File: src/rtl/nco_clkgen_pkg.sv
// Shared constants and helpers for the NCO clock generator.
// Optional build macro used by this design: NCO_SYNC_EN.
package nco_pkg;

    localparam int NCO_NUM_CH = 2;
    localparam int NCO_ACC_W  = 24;

    // Channel-select width; a single channel still needs a 1-bit field.
    function automatic int ch_width(input int num_ch);
        return (num_ch > 1) ? $clog2(num_ch) : 1;
    endfunction

endpackage

File: src/rtl/nco_clkgen_if.sv
// Increment write port of the NCO clock generator.
// Handshake: wr_en is a one-cycle strobe with no ready; a write is taken on every
// rising clk edge where wr_en=1, and writes with wr_ch >= NUM_CH are dropped.
interface nco_clkgen_if #(
    parameter int NUM_CH = 2,
    parameter int ACC_W  = 24,
    parameter int CH_W   = 1
);
    logic              wr_en;
    logic [CH_W-1:0]   wr_ch;
    logic [ACC_W-1:0]  wr_inc;

    modport master (output wr_en, output wr_ch, output wr_inc);
    modport slave  (input  wr_en, input  wr_ch, input  wr_inc);
endinterface

File: src/rtl/nco_clkgen_channel.sv
// One NCO channel: phase accumulator, shadow/active increment and wrap tick.
// Increment changes take effect only at a wrap so clk_out never produces a runt pulse.
module nco_channel #(
    parameter int ACC_W = 24
) (
    input  logic             clk,
    input  logic             reset_n,
    input  logic             en,
    input  logic             ld,
    input  logic [ACC_W-1:0] ld_val,
    input  logic             clr,
    output logic             clk_out,
    output logic             tick,
    output logic             pending
);

    logic [ACC_W-1:0] acc, acc_n;
    logic [ACC_W-1:0] inc_act, inc_act_n;
    logic [ACC_W-1:0] inc_shd, inc_shd_n;
    logic             pend, pend_n;
    logic             tick_r, tick_n;
    logic [ACC_W:0]   sum;
    logic             carry;

    assign sum   = {1'b0, acc} + {1'b0, inc_act};
    assign carry = sum[ACC_W];

    // inc_shd equals inc_act whenever pend is clear, so copying the shadow is always safe.
    always_comb begin
        acc_n     = acc;
        inc_act_n = inc_act;
        inc_shd_n = inc_shd;
        pend_n    = pend;
        tick_n    = 1'b0;
        if (!en) begin
            acc_n     = '0;
            inc_act_n = inc_shd;
            if (ld) begin
                inc_shd_n = ld_val;
                pend_n    = 1'b1;
            end else begin
                pend_n    = 1'b0;
            end
        end else if (clr) begin
            acc_n     = '0;
            inc_act_n = ld ? ld_val : inc_shd;
            inc_shd_n = ld ? ld_val : inc_shd;
            pend_n    = 1'b0;
        end else begin
            acc_n  = sum[ACC_W-1:0];
            tick_n = carry;
            if (carry) begin
                inc_act_n = ld ? ld_val : inc_shd;
                inc_shd_n = ld ? ld_val : inc_shd;
                pend_n    = 1'b0;
            end else if (ld) begin
                inc_shd_n = ld_val;
                pend_n    = 1'b1;
            end
        end
    end

    always_ff @(posedge clk or negedge reset_n) begin
        if (!reset_n) begin
            acc     <= '0;
            inc_act <= '0;
            inc_shd <= '0;
            pend    <= 1'b0;
            tick_r  <= 1'b0;
        end else begin
            acc     <= acc_n;
            inc_act <= inc_act_n;
            inc_shd <= inc_shd_n;
            pend    <= pend_n;
            tick_r  <= tick_n;
        end
    end

    assign clk_out = acc[ACC_W-1];
    assign tick    = tick_r;
    assign pending = pend;

endmodule

File: src/rtl/nco_clkgen.sv
// Multi-channel phase-accumulator clock generator: f_out = f_clk * inc / 2^ACC_W.
// Define NCO_SYNC_EN to add sync_in, whose rising edge phase-aligns all enabled channels.
module nco_clkgen
    import nco_pkg::*;
#(
    parameter int NUM_CH = NCO_NUM_CH,
    parameter int ACC_W  = NCO_ACC_W,
    parameter int CH_W   = ch_width(NUM_CH)
) (
    input  logic              clk,
    input  logic              reset_n,
`ifdef NCO_SYNC_EN
    input  logic              sync_in,
`endif
    input  logic [NUM_CH-1:0] ch_en,
    nco_clkgen_if.slave       wr,
    output logic [NUM_CH-1:0] clk_out,
    output logic [NUM_CH-1:0] tick,
    output logic [NUM_CH-1:0] pending
);

    logic clr;

`ifdef NCO_SYNC_EN
    logic sync_d;
    logic clr_r;

    // Edge is detected on the registered copy; the clear lands one cycle later.
    always_ff @(posedge clk or negedge reset_n) begin
        if (!reset_n) begin
            sync_d <= 1'b0;
            clr_r  <= 1'b0;
        end else begin
            sync_d <= sync_in;
            clr_r  <= sync_in & ~sync_d;
        end
    end

    assign clr = clr_r;
`else
    assign clr = 1'b0;
`endif

    for (genvar i = 0; i < NUM_CH; i++) begin : g_ch
        logic ld;

        // Only encodings below NUM_CH can match, so out-of-range writes fall away.
        assign ld = wr.wr_en && (wr.wr_ch == CH_W'(i));

        nco_channel #(.ACC_W(ACC_W)) u_ch (
            .clk     (clk),
            .reset_n (reset_n),
            .en      (ch_en[i]),
            .ld      (ld),
            .ld_val  (wr.wr_inc),
            .clr     (clr),
            .clk_out (clk_out[i]),
            .tick    (tick[i]),
            .pending (pending[i])
        );
    end

endmodule

File: src/flat_wrapper.sv
// flat-port wrapper written by rule: the top's interface ports become plain ports
module nco_clkgen_flat import nco_pkg::*;
#(
    parameter int NUM_CH = NCO_NUM_CH,
    parameter int ACC_W  = NCO_ACC_W,
    parameter int CH_W   = ch_width(NUM_CH)
)
  (clk, reset_n, ch_en, clk_out, tick, pending, wr_wr_en, wr_wr_ch, wr_wr_inc);
  nco_clkgen_if #(.NUM_CH(NUM_CH), .ACC_W(ACC_W), .CH_W(CH_W)) wr_i ();
  input  logic clk;
  input  logic reset_n;
  input  logic [NUM_CH-1:0] ch_en;
  output logic [NUM_CH-1:0] clk_out;
  output logic [NUM_CH-1:0] tick;
  output logic [NUM_CH-1:0] pending;
  input wire logic [$bits(wr_i.wr_en)-1:0] wr_wr_en;
  input wire logic [$bits(wr_i.wr_ch)-1:0] wr_wr_ch;
  input wire logic [$bits(wr_i.wr_inc)-1:0] wr_wr_inc;
  assign wr_i.wr_en = wr_wr_en;
  assign wr_i.wr_ch = wr_wr_ch;
  assign wr_i.wr_inc = wr_wr_inc;
  nco_clkgen #(.NUM_CH(NUM_CH), .ACC_W(ACC_W), .CH_W(CH_W)) u_core (.clk(clk), .reset_n(reset_n), .ch_en(ch_en), .wr(wr_i), .clk_out(clk_out), .tick(tick), .pending(pending));
endmodule
File: config.mk
export PLATFORM = asap7
export DESIGN_NAME = nco_clkgen_flat
export DESIGN_NICKNAME = d
export VERILOG_FILES = /design/src/rtl/nco_clkgen_pkg.sv /design/src/rtl/nco_clkgen_if.sv /design/src/rtl/nco_clkgen_channel.sv /design/src/rtl/nco_clkgen.sv /design/src/flat_wrapper.sv
export SDC_FILE = /design/constraint.sdc
export NUM_CORES = 1
export LEC_CHECK = 0
export BUFFER_PORTS_ARGS = -buffer_cell BUFx2_ASAP7_75t_R
export CORE_AREA = 1 1 20.4 20.6
export CORNER = BC
export DETAILED_ROUTE_END_ITERATION = 8
export DIE_AREA = 0 0 21.4 21.6
export GPL_ROUTABILITY_DRIVEN = 0
export PLACE_DENSITY = 0.53
export SLEW_MARGIN = 0
export SYNTH_ARGS = -nofsm -noshare
export SYNTH_HDL_FRONTEND = slang
export SYNTH_SLANG_ARGS = --single-unit
File: constraint.sdc
# times in ps, capacitances in fF
create_clock -name clk -period 370 [get_ports clk]
set_input_delay 18.5 -clock clk [delete_from_list [all_inputs] [get_ports clk]]
set_output_delay 18.5 -clock clk [all_outputs]
set_load 5 [all_outputs]
==> results.cfg, run 1 <==
[outcome]
status = completed

[clock_tree]
clockRootBuffer = BUFx4
cts_tree = done
clk_pin_slew_ps = 13
clock-sinks = 148
post_cts_resized = 0
cts_setup_buffers = 0
cts_htree_levels = 4
clock_latency_ps = 65
cts_buffers = 17
cts_buffer_depth = 2

[final_layout]
utilization_pct = 45.1
antenna_cells = 0
num-nets-final = 1251
syn_to_final_growth_pct = 14.3
layout-drive-gt1-share_pct = 45.1

[setup_path]
critical_path_depth = 10
crit_chain = NOR2x1 -> FAx1 -> MAJx2 -> MAJx2 -> OA211x2 -> OR3x1 -> OA211x2 -> BUFx6f -> AND3x1 -> AOI211x1
start_kind = flop
critPathBufInv = 1
rr_endpoint = u_core.g_ch[1].u_ch.inc_act[2]
worstPathMaxFanout = 19
reg2reg_depth = 10
cp.required_ps = 417
slowest_delay_ps = 53
rrSetupSlack_ps = 40
crit_end = u_core.g_ch[1].u_ch.inc_act[2]
slowest_stage = DFFASRHQNx1
worstSetupPathType = flop to flop
regToRegStartpoint = u_core.g_ch[1].u_ch.inc_act[0]
worstPathArrival_ps = 377
critPathLaunch = u_core.g_ch[1].u_ch.inc_act[0]
cpLargestDelayFamily = compound AO/OA/AOI/OAI gates
endpoint_kind = flop

[timing]
timing.hold.ws_ps = 6.12
rsz0062_at_grt = no
slew_headroom_pct = 24.8
fmax_ghz = 3.03
fin_crit_sh_pct = 89.2
finalCriticalPeriod_ps = 330
fin_skew_ps = 4.78
finalHoldViolCount = 0
fin_tns_setup_ps = 0
maxSlewViolCount = 0
worst_pin_slew_ps = 241
setup_viol_count_final = 0

[synthesis]
syn_avg_cell_area_um2 = 0.153
syn_area_um2 = 148
synth.distinct_cells = 46
yosysTopAreaCellShare_pct = 37.8
synth_ff_type = DFFASRHQNx1
netlist_instances = 968
synth_common_cells = DFFASRHQNx1, NAND2x1, OA21x2, XNOR2x2, AND2x2
synth_area_leaders = DFFASRHQNx1, NAND2x1, XNOR2x2, OA21x2, XOR2x2
ys_async_sr_fraction_pct = 100
yosysWarnings = 1
yosysTopAreaCell = DFFASRHQNx1
seq_area_frac_synth_pct = 37.8
synth_most_common_cell = DFFASRHQNx1
ys_seq_elements = 148

[global_route]
grt_first_pass_wirelength_um = 4600
grt-ovfl-total = 0
grt_max_degree = 54
track_usage_pct = 7.76
grt_pass1_vias = 8938

[floorplanning]
die_h_um = 21.6
die_area_um2 = 462
initial_core_util_pct = 39.4
dieWidth_um = 21.4
ioPinCount = 36
row_count = 72
core-area_um2 = 376

[power]
peakVddDrop_uv = 7730
leakage_nw = 93.1
p_per_area_nw_per_um2 = 30100

[route]
drt-wirelength-per-cell_um = 2.12
drt_iter0_drc = 199
route.detailed.drc = 0
dr_total_vias = 9738
vias_per_cell = 7.08
totalWireLength_um = 2910
firstDrtPassIters = 4
drtAntennaViolNets = 0

[placed_design]
dp_hpwl_um = 1960
io_buffer_count = 35

[flow_run]
drv_cap = 0

[min_path]
holdCritPathClass = input pin to async pin
==> cell families after synthesis <==
kind of cell    Yosys count  share of synthesized area [%]
xor+xnor                112                           12.2
simple gates            363                           23.1
fa+ha+maj                28                           2.58
compound gates          236                           20.0
other cells               1                         0.0295
buf+inv                  80                           4.25
flops                   148                           37.8
==> sequential cells by signal, indices dropped and copies added (netlist names) <==
name                      count
u_core.g_ch.u_ch.inc_act     48
u_core.g_ch.u_ch.pending      2
u_core.g_ch.u_ch.tick         2
u_core.g_ch.u_ch.inc_shd     48
u_core.g_ch.u_ch.acc         48
==> worst min-delay path by stage <==
stage / startpoint / to / slack, ps
after global routing: wr_wr_inc[5] / u_core.g_ch[0].u_ch.inc_shd[5] / 5
after global placement: wr_wr_inc[3] / u_core.g_ch[0].u_ch.inc_shd[3] / 38
after detailed placement: wr_wr_inc[3] / u_core.g_ch[0].u_ch.inc_shd[3] / 38
final: reset_n / u_core.g_ch[1].u_ch.inc_shd[11] / 6
after floorplan: reset_n / u_core.g_ch[0].u_ch.acc[0] / 2
after CTS: ch_en[1] / u_core.g_ch[1].u_ch.pending / 4
==> what timing repair did <==
item	in CTS	in global routing
hold buffers	100	0
endpoints found under the setup margin	0	0
endpoints found under the hold margin	126	0
==> tightest hold or removal path, delay by kind of cell <==
kind     cells  cell delay, ps
buf+inv      5              72
==> cell usage in the layout (no fill, tap or decap), drive strengths merged, types with 2 or more instances in the layout <==
master and count:
AND2 61, AND3 39, AND4 3, AND5 2, AO21 18, AO22 4
AO221 8, AOI21 14, AOI211 26, AOI22 2, BUF 172, DFFASRHQN 148
FA 2, INV 24, MAJ 26, NAND2 129, NOR2 14, NOR3 25
OA21 86, OA211 32, OA22 19, OA221 3, OA222 2, OA31 5
OAI21 8, OAI22 5, OR2 30, OR3 34, OR4 22, OR5 3
TIEHI 148, XNOR2 68, XOR2 44
==> power breakdown <==
part           switching [mW]  total, mW  internal (mW)  leakage [nW]
Sequential              0.364       1.25          0.889          17.6
Clock                   0.250      0.584          0.333          4.46
Combinational            1.39       3.27           1.88          71.0
==> layer usage <==
layer / vias up / wire length [um] / GRT usage (%)
M4: 44 / 105 / 1.57
M1: 3728 / - / -
M3: 261 / 1510 / 16.4
M2: 5705 / 1250 / 18.2
M7: - / 0 / 0
M6: 0 / 0 / 0
M5: 0 / 51 / 1.45
==> final cells by class <==
type / count / area [um2]
fillers: 1884 / 206
multi-input cells: 739 / 85.8
flip-flops and latches: 148 / 56.1
repair buffers: 148 / 11.2
tie cells: 148 / 6.47
clock buffers: 24 / 4.39
well taps: 144 / 4.20
inverters: 17 / 0.758
clock inverters: 7 / 0.569
==> through the flow <==
step | setup slack [ps] | cells | power (mW) | instance area, um2
6_report | 40.0 | 1375 | 5.11 | 169
5_1_grt | 32.6 | 1375 | 5.29 | 169
4_1_cts | 42.1 | 1375 | 5.12 | 169
3_5_place_dp | 49.3 | 1244 | 4.50 | 157
3_3_place_gp | 51.0 | 1244 | 4.50 | 157
2_1_floorplan | 87.4 | 1115 | 4.32 | 155
Power figures use the tool's default switching activity.
==> run 2, diff against run 1 <==
--- a/config.mk
+++ b/config.mk
@@ -6,12 +6,14 @@
 export NUM_CORES = 1
 export LEC_CHECK = 0
 export BUFFER_PORTS_ARGS = -buffer_cell BUFx2_ASAP7_75t_R
+export CELL_PAD_IN_SITES_DETAIL_PLACEMENT = 1
+export CELL_PAD_IN_SITES_GLOBAL_PLACEMENT = 2
 export CORE_AREA = 1 1 20.4 20.6
 export CORNER = BC
 export DETAILED_ROUTE_END_ITERATION = 8
 export DIE_AREA = 0 0 21.4 21.6
 export GPL_ROUTABILITY_DRIVEN = 0
-export PLACE_DENSITY = 0.53
+export PLACE_DENSITY = 0.71
 export SLEW_MARGIN = 0
 export SYNTH_ARGS = -nofsm -noshare
 export SYNTH_HDL_FRONTEND = slang
==> results.cfg, run 2 (synthesis results as in run 1) <==
[outcome]
status = completed

[route]
drt_iter0_drc = 205
drtAntennaViolNets = 0
dr_total_vias = 9764
drt-wirelength-per-cell_um = 2.24
vias_per_cell = 7.10
firstDrtPassIters = 5
route.detailed.drc = 0
totalWireLength_um = 3080

[setup_path]
worstPathMaxFanout = 28
critPathLaunch = u_core.g_ch[1].u_ch.inc_act[0]
rr_endpoint = u_core.g_ch[1].u_ch.inc_act[6]
slowest_delay_ps = 53
endpoint_kind = flop
start_kind = flop
worstSetupPathType = flop to flop
slowest_stage = DFFASRHQNx1
crit_end = u_core.g_ch[1].u_ch.inc_act[6]
crit_chain = NOR2x1 -> FAx1 -> MAJx2 -> MAJx2 -> OA211x2 -> OR3x1 -> OA211x2 -> BUFx6f -> AND3x1 -> AOI211x1
worstPathArrival_ps = 363
rrSetupSlack_ps = 54
cp.required_ps = 417
reg2reg_depth = 10
regToRegStartpoint = u_core.g_ch[1].u_ch.inc_act[0]

[global_route]
track_usage_pct = 8.28
grt_max_degree = 57
grt_first_pass_wirelength_um = 4890
grt_pass1_vias = 9266
grt-ovfl-total = 0

[timing]
setup_viol_count_final = 0
slew_headroom_pct = 39.5
fin_crit_sh_pct = 85.5
fin_tns_setup_ps = 0
fin_skew_ps = 4.10
rsz0062_at_grt = no
worst_pin_slew_ps = 194
maxSlewViolCount = 0
fmax_ghz = 3.16
finalCriticalPeriod_ps = 316
finalHoldViolCount = 0

[clock_tree]
cts_setup_buffers = 0
cts_buffer_depth = 2
cts_htree_levels = 4
clock-sinks = 148
cts_tree = done
clock_latency_ps = 64
clockRootBuffer = BUFx4
cts_buffers = 17
clk_pin_slew_ps = 13

[floorplanning]
initial_core_util_pct = 39.4
ioPinCount = 36
dieWidth_um = 21.4
core-area_um2 = 376
row_count = 72
die_area_um2 = 462
die_h_um = 21.6

[final_layout]
top_regs = u_core.g_ch.u_ch.acc (48), u_core.g_ch.u_ch.inc_act (48), u_core.g_ch.u_ch.inc_shd (48)
final_cell_mix = DFFASRHQNx1, TIEHIx1, BUFx2, NAND2x1, OA21x2
antenna_cells = 0
num-nets-final = 1251
utilization_pct = 45.2
syn_to_final_growth_pct = 14.5
layout-drive-gt1-share_pct = 45.1

[power]
switching_share_pct = 39.1
p_int_mw = 3.11
p_switching_mw = 2.00
leakage_nw = 93.5
p_per_area_nw_per_um2 = 30100
combPwrFrac_pct = 63.7
peakVddDrop_uv = 8960
seq_power_share_pct = 24.6
pwr-share-clk_pct = 11.7

[min_path]
holdCritPathClass = input pin to async pin

[flow_run]
drv_cap = 0

[placed_design]
io_buffer_count = 35
dp_hpwl_um = 2060
-- run 2: cell types whose count changed in the layout (fill, tap and decap cells not counted), sizes merged --
| cell | previous run | this run |
|---|---|---|
| BUF | 172 | 173 |
| INV | 24 | 23 |
-- run 2: power by group through the flow --
stage / clock, mW / combinational (mW) / sequential (mW)
after floorplan: 0 / 3.18 / 1.15
after global placement: 0 / 3.23 / 1.27
after detailed placement: 0 / 3.23 / 1.27
after CTS: 0.610 / 3.27 / 1.26
after global routing: 0.629 / 3.40 / 1.28
final: 0.600 / 3.26 / 1.26
-- run 2: layer usage --
layer	wire length [um]	GRT usage, %
M2	1380	20.4
M3	1530	16.7
M4	138	1.65
M5	33	1.49
M6	0	0
M7	0	0
-- run 2: through the flow --
step	std cells	setup WS (ps)	total power [mW]	cell area (um2)	hold slack [ps]
after floorplan	1115	87.4	4.32	155	1.60
after global placement	1243	67.0	4.50	157	37.6
after detailed placement	1243	63.2	4.50	157	38.3
after CTS	1374	57.6	5.14	170	1.74
after global routing	1375	43.6	5.31	170	3.66
final	1375	53.7	5.11	170	6.41
-- run 2: final cells by class --
class,count,area (um2)
inverter,17,0.758
tie,148,6.47
timing repair buffer,148,11.3
sequential,148,56.1
tap,144,4.20
multi-input combinational,739,85.8
fill,2308,206
clock inverter,6,0.496
clock buffer,25,4.64
-- run 2: critical path: cells and delay by family, from the launching register on --
kind / cells / cell delay (ps)
AOI/OAI and AO/OA: 3 / 68
adders and majority gates: 3 / 75
buffers and inverters: 1 / 19
DFF: 1 / 53
and+or+nand+nor: 3 / 64
-- run 2: worst min-delay path by stage --
| stage | cells past startpoint | from | slack (ps) | endpoint |
|---|---|---|---|---|
| after CTS | 4 | reset_n | 2 | u_core.g_ch[1].u_ch.inc_act[5] |
| after floorplan | 0 | reset_n | 2 | u_core.g_ch[0].u_ch.acc[0] |
| final | 5 | reset_n | 6 | u_core.g_ch[1].u_ch.inc_act[5] |
| after detailed placement | 2 | wr_wr_inc[21] | 38 | u_core.g_ch[0].u_ch.inc_shd[21] |
| after global routing | 5 | wr_wr_inc[9] | 4 | u_core.g_ch[1].u_ch.inc_shd[9] |
| after global placement | 1 | reset_n | 38 | u_core.g_ch[1].u_ch.acc[23] |
-- run 2: what timing repair did --
item | in CTS | in global routing
resized for setup | 0 | 0
hold buffers | 100 | 1
hold endpoints to repair | 115 | 13
